--- config.mk ---
export PLATFORM = asap7
export DESIGN_NAME = clk_ratio_monitor
export DESIGN_NICKNAME = d
export VERILOG_FILES = /design/src/rtl/clk_ratio_monitor.sv
export SDC_FILE = /design/constraint.sdc
export NUM_CORES = 1
export LEC_CHECK = 0
export ABC_AREA = 1
export BUFFER_PORTS_ARGS = -buffer_cell BUFx4_ASAP7_75t_R
export CORE_MARGIN = 1.2
export CORE_UTILIZATION = 55
export CORNER = BC
export CTS_BUF_LIST = BUFx8_ASAP7_75t_R BUFx16f_ASAP7_75t_R
export DETAILED_ROUTE_END_ITERATION = 8
export PLACE_DENSITY = 0.88
export SLEW_MARGIN = 5
export SYNTH_ARGS = -nofsm -noshare
export SYNTH_HDL_FRONTEND = slang
export SYNTH_SLANG_ARGS = --single-unit
--- constraint.sdc ---
# times in ps, capacitances in fF
create_clock -name i_ref_clk -period 250 [get_ports i_ref_clk]
set_input_delay 0 -clock i_ref_clk [delete_from_list [all_inputs] [get_ports i_ref_clk]]
set_output_delay 0 -clock i_ref_clk [all_outputs]
set_load 10 [all_outputs]
--- src/rtl/clk_ratio_monitor.sv ---
// Passive divided-clock checker: measures period and high time in reference cycles,
// scores each period against the programmed ratio, and reports lock and stuck status.
module clk_ratio_monitor #(
  parameter int RATIO_WIDTH = 5,
  parameter int LOCK_COUNT  = 4
) (
  input  logic                   i_ref_clk,
  input  logic                   i_rst,
  input  logic                   i_mon_en,
  input  logic                   i_div_clk,
  input  logic [RATIO_WIDTH-1:0] i_exp_ratio,
  output logic [RATIO_WIDTH:0]   o_meas_period,
  output logic [RATIO_WIDTH:0]   o_meas_high,
  output logic                   o_meas_valid,
  output logic                   o_ratio_err,
  output logic                   o_locked,
  output logic                   o_stuck
);

  localparam int CW = RATIO_WIDTH + 1;
  localparam logic [CW-1:0] CNT_ONE  = CW'(1);
  localparam logic [CW-1:0] CNT_MAX  = '1;
  localparam logic [CW-1:0] CNT_PRE  = CNT_MAX - CNT_ONE;
  localparam logic [3:0]    LOCK_N   = 4'(LOCK_COUNT);
  localparam logic [3:0]    LOCK_PRE = LOCK_N - 4'd1;

  typedef enum logic [1:0] {IDLE, ACQUIRE, MEASURE} state_t;

  state_t                 state;
  logic                   s1;
  logic                   s2;
  logic [RATIO_WIDTH-1:0] exp_q;
  logic [CW-1:0]          period_cnt;
  logic [CW-1:0]          high_cnt;
  logic [CW-1:0]          idle_cnt;
  logic [3:0]             match_cnt;

  logic rise;
  logic run_ok;
  logic ratio_chg;
  logic stuck_hit;
  logic period_match;

  assign rise         = s1 & ~s2;
  assign run_ok       = i_mon_en & (|i_exp_ratio[RATIO_WIDTH-1:1]);
  assign ratio_chg    = (i_exp_ratio != exp_q);
  assign stuck_hit    = ~rise & (idle_cnt == CNT_PRE);
  assign period_match = (period_cnt == {1'b0, i_exp_ratio});

  always_ff @(posedge i_ref_clk or posedge i_rst) begin
    if (i_rst) begin
      state         <= IDLE;
      s1            <= 1'b0;
      s2            <= 1'b0;
      exp_q         <= '0;
      period_cnt    <= '0;
      high_cnt      <= '0;
      idle_cnt      <= '0;
      match_cnt     <= '0;
      o_meas_period <= '0;
      o_meas_high   <= '0;
      o_meas_valid  <= 1'b0;
      o_ratio_err   <= 1'b0;
      o_locked      <= 1'b0;
      o_stuck       <= 1'b0;
    end else begin
      s1           <= i_div_clk;
      s2           <= s1;
      exp_q        <= i_exp_ratio;
      o_meas_valid <= 1'b0;
      o_ratio_err  <= 1'b0;

      if (!run_ok) begin
        state      <= IDLE;
        period_cnt <= '0;
        high_cnt   <= '0;
        idle_cnt   <= '0;
        match_cnt  <= '0;
        o_locked   <= 1'b0;
        o_stuck    <= 1'b0;
      end else if (state == IDLE) begin
        state <= ACQUIRE;
      end else begin
        // Idle counter saturates so the stuck event fires exactly once per outage.
        if (rise) begin
          idle_cnt <= '0;
          o_stuck  <= 1'b0;
        end else if (idle_cnt != CNT_MAX) begin
          idle_cnt <= idle_cnt + CNT_ONE;
        end
        if (stuck_hit) begin
          o_stuck <= 1'b1;
        end

        // A ratio change or an outage discards the period in flight.
        if (ratio_chg || stuck_hit) begin
          state      <= ACQUIRE;
          period_cnt <= CNT_ONE;
          high_cnt   <= CNT_ONE;
          match_cnt  <= '0;
          o_locked   <= 1'b0;
        end else if (state == ACQUIRE) begin
          if (rise) begin
            state      <= MEASURE;
            period_cnt <= CNT_ONE;
            high_cnt   <= CNT_ONE;
          end
        end else if (rise) begin
          o_meas_period <= period_cnt;
          o_meas_high   <= high_cnt;
          o_meas_valid  <= 1'b1;
          period_cnt    <= CNT_ONE;
          high_cnt      <= CNT_ONE;
          if (period_match) begin
            if (match_cnt < LOCK_N) begin
              match_cnt <= match_cnt + 4'd1;
            end
            if (match_cnt >= LOCK_PRE) begin
              o_locked <= 1'b1;
            end
          end else begin
            o_ratio_err <= 1'b1;
            match_cnt   <= '0;
            o_locked    <= 1'b0;
          end
        end else begin
          period_cnt <= period_cnt + CNT_ONE;
          if (s1) begin
            high_cnt <= high_cnt + CNT_ONE;
          end
        end
      end
    end
  end

endmodule

==> qor.csv, run 1 <==
metric,value,unit
initial_core_util,0.5663,
gr-total-overflow,0,
rsz0062_at_grt,no,
synthCells,302,
dp.cells,438,
switching_power,0.0001973,W
wl_per_cell,1.481,um
wl,687,um
ant_nets,0,
seq_area_frac_synth,0.4137,
clock_skew,2.946,ps
crit_required,273,ps
die_area,126.5,um2
swShare,0.3611,
core_area,76.05,um2
drive_gt1_frac,0.2900,
ios,25,
cts_buffers,5,
endpoint_kind,register,
dp_hpwl,504.5,um
nets,408,
synth_ff_type,DFFASRHQNx1,
wl_m2,259,um
clock_path_buffers,2,
grt_pass1_vias,2629,
fin_crit_sh,0.9121,
setup_tns,0,ps
clk_latency,38,ps
arrival,251,ps
drtPass1Iterations,3,
path_max_fanout,7,
vias,2673,
cts.sinks,47,
synth.distinct_cells,24,
slowest_delay,58,ps
crit_type,reg -> reg,
drv_cap,0,
dr_wl_m4,52,um
antennaDiodeCount,0,
intPower,0.0003492,W
syn_avg_cell_area,0.1426,um2
powerDensity,10510,nW/um2
drt_iter0_drc,23,
path_cells,"INVx1, NAND2x1, NAND2x1, OAI21x1, NOR3x1, NAND2x2, NAND2x2, NOR2x1, NOR2x1",
dr_wl_m3,362,um
synthArstFlopShare,1.000,
routabilityCongestion,0.5835,
ys.warnings.count,1,
drcViolationCount,0,
p_leak,26.48,nW
maxSlewHeadroom,0.6325,
ys_ff_latch,47,
io_buffers,24,
ir_worst_vdd,0.004104,V
grt_pass1_wl,1196,um
fin_cells,464,
rows,32,
syn_area,43.07,um2
fmax,4385,MHz
syn_to_final_growth,20.68,%
ff2ff_setup_slack,22,ps
grt_use_total,0.07189,
die_x,11.25,um
pwr-share-clk,0.363,
worst_slew_pin_slew,117.6,ps
htree_levels,2,
fill_cells,399,
clk_pin_slew,13,ps
slowest_stage,DFFASRHQNx1,
startpoint_type,register,
ctsResizeCount,0,
hp-class,in -> async,
grt_max_degree,48,
period_needed,228.0,ps
comb_power_share,0.243,
timing.hold.ws,-3.416,ps
final_max_slew_viol_count,0,
violations,negative hold slack,
run_status,"complete, but fails checks",
finalHoldViolCount,3,
finalSetupViolCount,0,
viasPerCell,5.761,
p_seq_frac,0.394,
fp.dieH,11.25,um
clock-root-buffer,BUFx8,
cts_tree,done,
[per-layer routing]
layer / share of wire / vias to the layer above / GRT usage
M1: - / 1076 / -
M2: 0.38 / 1473 / 0.1572
M3: 0.53 / 110 / 0.1538
M4: 0.076 / 14 / 0.02216
M5: 0.017 / 0 / 0.01530
M6: 0 / 0 / 0
M7: 0 / - / 0
[stage by stage]
| stage | hold slack [ps] | setup WS [ps] | cell area [um2] | total power, W | util |
|---|---|---|---|---|---|
| floorplan | -9.972 | 25.67 | 45.08 | 0.0003321 | - |
| global placement | 6.363 | 30.19 | 49.56 | 0.0003435 | 0.6516 |
| detailed placement | 6.337 | 25.23 | 49.56 | 0.0003456 | 0.6516 |
| CTS | 1.257 | 21.61 | 51.98 | 0.0005483 | 0.6835 |
| global route | 1.463 | 13.41 | 51.98 | 0.0005631 | 0.6835 |
| finish | -3.416 | 21.97 | 51.98 | 0.0005465 | 0.6835 |
[cells in the mapped netlist (7+ instances only)]
| cell | n | area [um2] |
|---|---|---|
| AND2x2 | 9 | 0.7873 |
| NOR3x1 | 10 | 1.604 |
| OA21x2 | 7 | 0.7144 |
| AOI21x1 | 12 | 1.400 |
| INVx1 | 44 | 1.925 |
| NOR2x1 | 42 | 3.674 |
| AO21x1 | 9 | 0.7873 |
| NAND2x1 | 35 | 3.062 |
| OAI21x1 | 23 | 2.683 |
| DFFASRHQNx1 | 47 | 17.82 |
| AND3x1 | 7 | 0.6124 |
| XNOR2x2 | 11 | 1.764 |
| XOR2x2 | 14 | 2.245 |
[worst max-delay path: cells and delay by family (launching register included)]
family,cells,cell delay (ps)
simple gates,7,121
flops,1,58
compound gates,1,13
buf+inv,1,18
[final cells by class]
class | count | area [um2] | share of cell area
multi-input combinational | 200 | 22.48 | 0.4325
clock inverter | 3 | 0.2333 | 0.004488
timing repair buffer | 51 | 4.549 | 0.08752
inverter | 47 | 2.100 | 0.04039
clock buffer | 5 | 0.8748 | 0.01683
tie | 47 | 2.056 | 0.03955
tap | 64 | 1.866 | 0.03590
sequential | 47 | 17.82 | 0.3428
[worst paths after layout]
| kind | from | cells past startpoint | end |
|---|---|---|---|
| setup / recovery | s1$_DFF_PP0_ | 9 | high_cnt[2]$_DFFE_PP0P_ |
| hold / removal | i_rst | 3 | s1$_DFF_PP0_ |
| setup reg to reg | s1$_DFF_PP0_ | 9 | high_cnt[2]$_DFFE_PP0P_ |
| hold reg to reg | high_cnt[5]$_DFFE_PP0P_ | 1 | o_meas_high[5]$_DFFE_PP0P_ |
| max in group asynchronous | i_rst | 3 | o_meas_period[0]$_DFFE_PP0P_ |
| min in group i_ref_clk | i_div_clk | 4 | s1$_DFF_PP0_ |
[power groups by stage]
stage	sequential, W	combinational (W)	clock, W
floorplan	0.000211	0.000121	0
CTS	0.000216	0.000132	0.000200
global placement	0.000219	0.000124	0
detailed placement	0.000220	0.000126	0
finish	0.000215	0.000133	0.000199
global route	0.000217	0.000139	0.000208
[cells in the final DEF (no fill, tap or decap), types with 12 or more instances in the layout]
cell         Yosys  final
OAI21x1         23     23
NAND2x1         35     35
AOI21x1         12     12
NOR2x1          42     42
XOR2x2          14     14
BUFx4            0     24
TIEHIx1          1     47
DFFASRHQNx1     47     47
INVx1           44     44
BUFx2            3     18
[registers in the layout (all words and copies together) (netlist names)]
name and cells:
high_cnt 6, idle_cnt 6, o_meas_high 6, o_meas_period 6
period_cnt 6, exp_q 5, match_cnt 4, state 2
o_locked 1, o_meas_valid 1, o_ratio_err 1, o_stuck 1
s1 1, s2 1
[logic make-up (layout without fill, tap and decap cells)]
| family | count (synthesis) | in the layout | synth area share |
|---|---|---|---|
| AO/OA/AOI/OAI | 51 | 51 | 0.1297 |
| AND/OR/NAND/NOR | 124 | 124 | 0.2993 |
| XOR/XNOR | 25 | 25 | 0.09309 |
| flip-flops | 47 | 47 | 0.4137 |
| other | 1 | 47 | 0.001016 |
| buffers and inverters | 54 | 106 | 0.06330 |
[repair_timing]
action	in CTS	in global routing
setup buffers	0	0
hold endpoints to repair	6	0
hold buffers	18	0
No activity file was read; power rests on OpenSTA's default activity.
==> run 2: changes to the inputs <==
- HOLD_SLACK_MARGIN: default -> 12.0
==> run 2 against run 1 <==
Routed wire length is 1.3% higher. Clock power hardly changed. The flow now finishes without violations. Global-route usage increased by 0.079 points. Critical path type unchanged. Hold slack gained 12 ps. Sequential power barely moved. Register-to-register slack about the same. Critical path depth did not move.
==> qor.csv, run 2 (same netlist as run 1, synthesis figures left out) <==
metric,value,unit,change
run_status,completed,,
slowest_delay,58,ps,about the same
path_buf_inv,1,,unchanged
reg2reg_to,high_cnt[2]$_DFFE_PP0P_,,
grt_pass1_vias,2654,,+0.95%
io_buffers,24,,unchanged
clock_path_buffers,2,,unchanged
clk_latency,39,ps,about the same
endpoint_kind,register,,
swShare,0.3601,,-0.0009459
crit_family,simple AND/OR/NAND/NOR gates,,
cts_buffers,5,,unchanged
grt_max_degree,48,,unchanged
drtPass1Iterations,3,,unchanged
crit_required,273,ps,about the same
crit_type,reg -> reg,,
viasPerCell,5.748,,-0.22%
drt_iter0_drc,23,,unchanged
finalHoldViolCount,0,,-3
period_needed,228.6,ps,+0.5597 ps
r2r_cells,9,,unchanged
powerDensity,10440,nW/um2,-0.70%
path_cells,"INVx1, NAND2x1, NAND2x1, OAI21x1, NOR3x1, NAND2x2, NAND2x2, NOR2x1, NOR2x1",,
routabilityCongestion,0.5835,,unchanged
clk_pin_slew,13,ps,about the same
fp.dieH,11.25,um,unchanged
cts_tree,done,,
ff2ff_setup_slack,21,ps,about the same
comb_power_share,0.247,,+0.004
grt_use_total,0.07269,,+0.0007932
pwr-share-clk,0.361,,-0.002
drcViolationCount,0,,unchanged
drv_cap,0,,unchanged
p_seq_frac,0.392,,-0.002
post-cts-setup-buffers,0,,unchanged
arrival,252,ps,about the same
switching_power,0.0001976,W,+0.15%
rows,32,,unchanged
wl,696,um,+1.3%
antennaDiodeCount,0,,unchanged
cts.sinks,47,,unchanged
final_max_slew_viol_count,0,,unchanged
grt_pass1_wl,1206,um,+0.84%
die_x,11.25,um,unchanged
startpoint_type,register,,
clock_skew,3.615,ps,+0.6688 ps
total_power,0.0005488,W,+0.42%
syn_to_final_growth,22.04,%,
ios,25,,unchanged
dp_hpwl,504.5,um,unchanged
worst_slew_pin_slew,115.4,ps,-2.262 ps
slowest_stage,DFFASRHQNx1,,
fmax,4375,MHz,-0.24%
ant_nets,0,,unchanged
ir_worst_vdd,0.004082,V,-0.52%
nets,416,,+2.0%
fin_crit_sh,0.9143,,+0.002239
worstReg2RegStart,s1$_DFF_PP0_,,
gr-total-overflow,0,,unchanged
drive_gt1_frac,0.3039,,+0.01392
hp-class,in -> async,,
maxSlewHeadroom,0.6395,,+0.007067
intPower,0.0003511,W,+0.56%
initial_core_util,0.5663,,unchanged
core_area,76.05,um2,unchanged
htree_levels,2,,unchanged
vias,2713,,+1.5%
path_max_fanout,7,,unchanged
die_area,126.5,um2,unchanged
finalSetupViolCount,0,,unchanged
wl_per_cell,1.475,um,-0.41%
layout_common_cells,"47 x DFFASRHQNx1, 47 x TIEHIx1, 44 x INVx1, 42 x NOR2x1, 35 x NAND2x1",,
clock-root-buffer,BUFx8,,
setup_tns,0,ps,unchanged
rsz0062_at_grt,no,,
p_leak,26.83,nW,+1.3%
## run 2: cell count changes in the layout (fill, tap and decap cells not counted)
cell / change
BUFx2: +8
## run 2: per-stage QoR
step                      instances  instance area, um2  hold WS (ps)  setup slack [ps]  utilization
final                           472               52.56         8.676             21.41       0.6911
after global routing            472               52.56         14.09             13.24       0.6911
after CTS                       472               52.56         13.19             21.61       0.6911
after detailed placement        438               49.56         6.337             25.23       0.6516
after global placement          438               49.56         6.363             30.19       0.6516
after floorplan                 348               45.08        -9.972             25.67            -
## run 2: metal layers
layer	global-route usage	routed length (um)	vias to the layer above
M7	0	0	-
M6	0	0	0
M5	0.01530	12	0
M4	0.02312	50	14
M3	0.1546	365	91
M2	0.1596	267	1516
M1	-	-	1092
## run 2: worst reg2reg max path, delay by kind of cell, from the launching register on
family | cells | stage delay [ps]
buffers and inverters | 1 | 19
AND/OR/NAND/NOR | 7 | 125
flip-flops | 1 | 58
AO/OA/AOI/OAI | 1 | 13
## run 2: worst max-delay path by stage
stage	start	endpoint	slack, ps	depth (start not counted)
floorplan	s1$_DFF_PP0_	o_meas_period[4]$_DFFE_PP0P_	26	9
global placement	s1$_DFF_PP0_	high_cnt[4]$_DFFE_PP0P_	30	9
detailed placement	s1$_DFF_PP0_	high_cnt[2]$_DFFE_PP0P_	25	9
CTS	s1$_DFF_PP0_	high_cnt[2]$_DFFE_PP0P_	22	9
global route	s1$_DFF_PP0_	high_cnt[2]$_DFFE_PP0P_	13	9
finish	s1$_DFF_PP0_	high_cnt[2]$_DFFE_PP0P_	21	9
## run 2: what timing repair did
action,in CTS,in global routing
gates resized for setup,0,0
endpoints found under the hold margin,54,0
hold buffers,26,0
## run 2: cell type report
class                           count  area (um2)
Fill cell                         387       23.49
Clock inverter                      3      0.2333
Timing Repair Buffer               59       5.132
Clock buffer                        5      0.8748
Inverter                           47       2.100
Tie cell                           47       2.056
Sequential cell                    47       17.82
Multi-Input combinational cell    200       22.48
Tap cell                           64       1.866
## run 2: power groups by stage
stage | combinational, W | sequential [W] | clock [W]
after floorplan | 0.000121 | 0.000211 | 0
after global placement | 0.000124 | 0.000219 | 0
after detailed placement | 0.000126 | 0.000220 | 0
after CTS | 0.000135 | 0.000216 | 0.000200
after global routing | 0.000142 | 0.000217 | 0.000207
final | 0.000135 | 0.000215 | 0.000198
==> run 3: changes to the inputs <==
- CORE_ASPECT_RATIO: default -> 1.75
- CORE_MARGIN: 1.2 -> default
- MAX_ROUTING_LAYER: default -> M5
==> run 3 against run 2 <==
First-iteration DRC count rose by 39%. Register-to-register slack barely moved. Routed wire length rose by 6.2%. Design area rose by 1.5%. Sequential cell count did not move. Clock-buffer cell count rose by 1. Global-route usage rose by 3.5 points. Die area fell by 5.9%. Clock skew fell by 0.97 ps. Via count rose by 2.9%.
==> qor.csv, run 3 (same netlist as run 1, synthesis figures left out) <==
metric,value,unit,change
clk_pin_slew,14,ps,about the same
arrival,255,ps,+3 ps
fin_crit_sh,0.9164,,+0.002010
clock_path_buffers,2,,unchanged
setup_slack,20.91,ps,-0.5026 ps
fmax,4365,MHz,-0.22%
run_status,completed,,
die_x,8.689,um,-23%
drt_iter0_drc,32,,+39%
antennaDiodeCount,0,,unchanged
drv_cap,0,,unchanged
drtPass1Iterations,2,,-1
die_area,119.1,um2,-5.9%
wl_per_cell,1.493,um,+1.2%
crit_required,276,ps,+2 ps
final_max_slew_viol_count,0,,unchanged
pre_cts_slack,22.95,ps,-2.274 ps
grt_pass1_vias,2794,,+5.3%
endpoint_kind,register,,
layout_common_cells,"47 x DFFASRHQNx1, 47 x TIEHIx1, 44 x INVx1, 42 x NOR2x1, 35 x NAND2x1",,
htree_levels,2,,unchanged
r2r_cells,9,,unchanged
grt_pass1_wl,1267,um,+5.1%
timing.hold.ws,14.51,ps,+5.831 ps
startpoint_type,register,,
cts.sinks,47,,unchanged
core_area,77.11,um2,+1.4%
ant_nets,0,,unchanged
dp_hpwl,551.6,um,+9.3%
clock-root-buffer,BUFx8,,
grt_max_degree,48,,unchanged
fp.dieH,13.71,um,+22%
io_buffers,24,,unchanged
clk_latency,38,ps,about the same
vias,2791,,+2.9%
cp.depth,9,,unchanged
finalHoldViolCount,0,,unchanged
worst_slew_pin_slew,117.6,ps,+2.281 ps
post-cts-setup-buffers,0,,unchanged
routabilityCongestion,0.5538,,-5.1%
rows,43,,+34%
cts_tree,done,,
ctsResizeCount,0,,unchanged
powerDensity,10520,nW/um2,+0.76%
slowest_stage,DFFASRHQNx1,,
grt_use_total,0.1074,,+0.03471
slowest_delay,57,ps,about the same
ios,25,,unchanged
gr-total-overflow,0,,unchanged
crit_family,simple AND/OR/NAND/NOR gates,,
whs_path_depth,5,,
path_cells,"INVx1, NAND2x1, NAND2x1, OAI21x1, NOR3x1, NAND2x2, NAND2x2, NOR2x1, NOR2x1",,
ctsHoldBuffers,26,,unchanged
fill_cells,383,,-1.0%
syn_to_final_growth,23.87,%,
crit_type,reg -> reg,,
maxSlewHeadroom,0.6324,,-0.007128
clock_skew,2.644,ps,-0.9709 ps
multi_input_area,22.48,um2,unchanged
ir_worst_vdd,0.004488,V,+9.9%
path_max_fanout,7,,unchanged
cts_buffers,5,,unchanged
total_power,0.0005613,W,+2.3%
rsz0062_at_grt,no,,
drive_gt1_frac,0.3056,,+0.001702
p_leak,26.95,nW,+0.43%
hp-class,in -> reg,,
setup_tns,0,ps,unchanged
finalSetupViolCount,0,,unchanged
viasPerCell,5.638,,-1.9%
wl,739,um,+6.2%
dpl_cell_area,50.20,um2,+1.3%
initial_core_util,0.5585,,-0.007821
nets,417,,+0.24%
period_needed,229.1,ps,+0.5026 ps
regArea,17.82,um2,unchanged
drcViolationCount,0,,unchanged
path_buf_inv,1,,unchanged
fin_area,53.35,um2,+1.5%
[run 3: report_power, final]
group	internal [W]	total, W	switching [W]
Combinational	0.0000592	0.000136	0.0000770
Clock	0.000112	0.000209	0.0000971
Sequential	0.000195	0.000216	0.0000211
Total	0.000366	0.000561	0.000195
[run 3: per-layer routing]
| layer | global-route usage | wire [um] |
|---|---|---|
| M5 | 0.03387 | 32 |
| M7 | - | 0 |
| M6 | - | 0 |
| M3 | 0.1948 | 441 |
| M2 | 0.1486 | 228 |
| M4 | 0.01819 | 36 |
[run 3: through the flow]
step | std cells | util
2_1_floorplan | 348 | -
3_3_place_gp | 460 | 0.6510
3_5_place_dp | 460 | 0.6510
4_1_cts | 494 | 0.6909
5_1_grt | 495 | 0.6918
6_report | 495 | 0.6918
[run 3: final cells by class]
class / instances / area share
clock buffer: 6 / 0.01968
clock inverter: 2 / 0.002460
inverter: 47 / 0.03936
multi-input combinational: 200 / 0.4214
sequential: 47 / 0.3340
tap: 86 / 0.04701
tie: 47 / 0.03854
timing repair buffer: 60 / 0.09757
[run 3: worst paths after layout]
check	slack [ps]	end	start
max reg2reg	21	high_cnt[1]$_DFFE_PP0P_	s1$_DFF_PP0_
min	15	s1$_DFF_PP0_	i_div_clk
max	21	high_cnt[1]$_DFFE_PP0P_	s1$_DFF_PP0_
min in group asynchronous	18	o_meas_valid$_DFF_PP0_	i_rst
min reg2reg	39	o_meas_high[3]$_DFFE_PP0P_	high_cnt[3]$_DFFE_PP0P_
max in group asynchronous	199	exp_q[0]$_DFF_PP0_	i_rst
[run 3: worst min-delay path, delay by kind of cell]
family | cells | cell delay, ps
buf+inv | 5 | 64
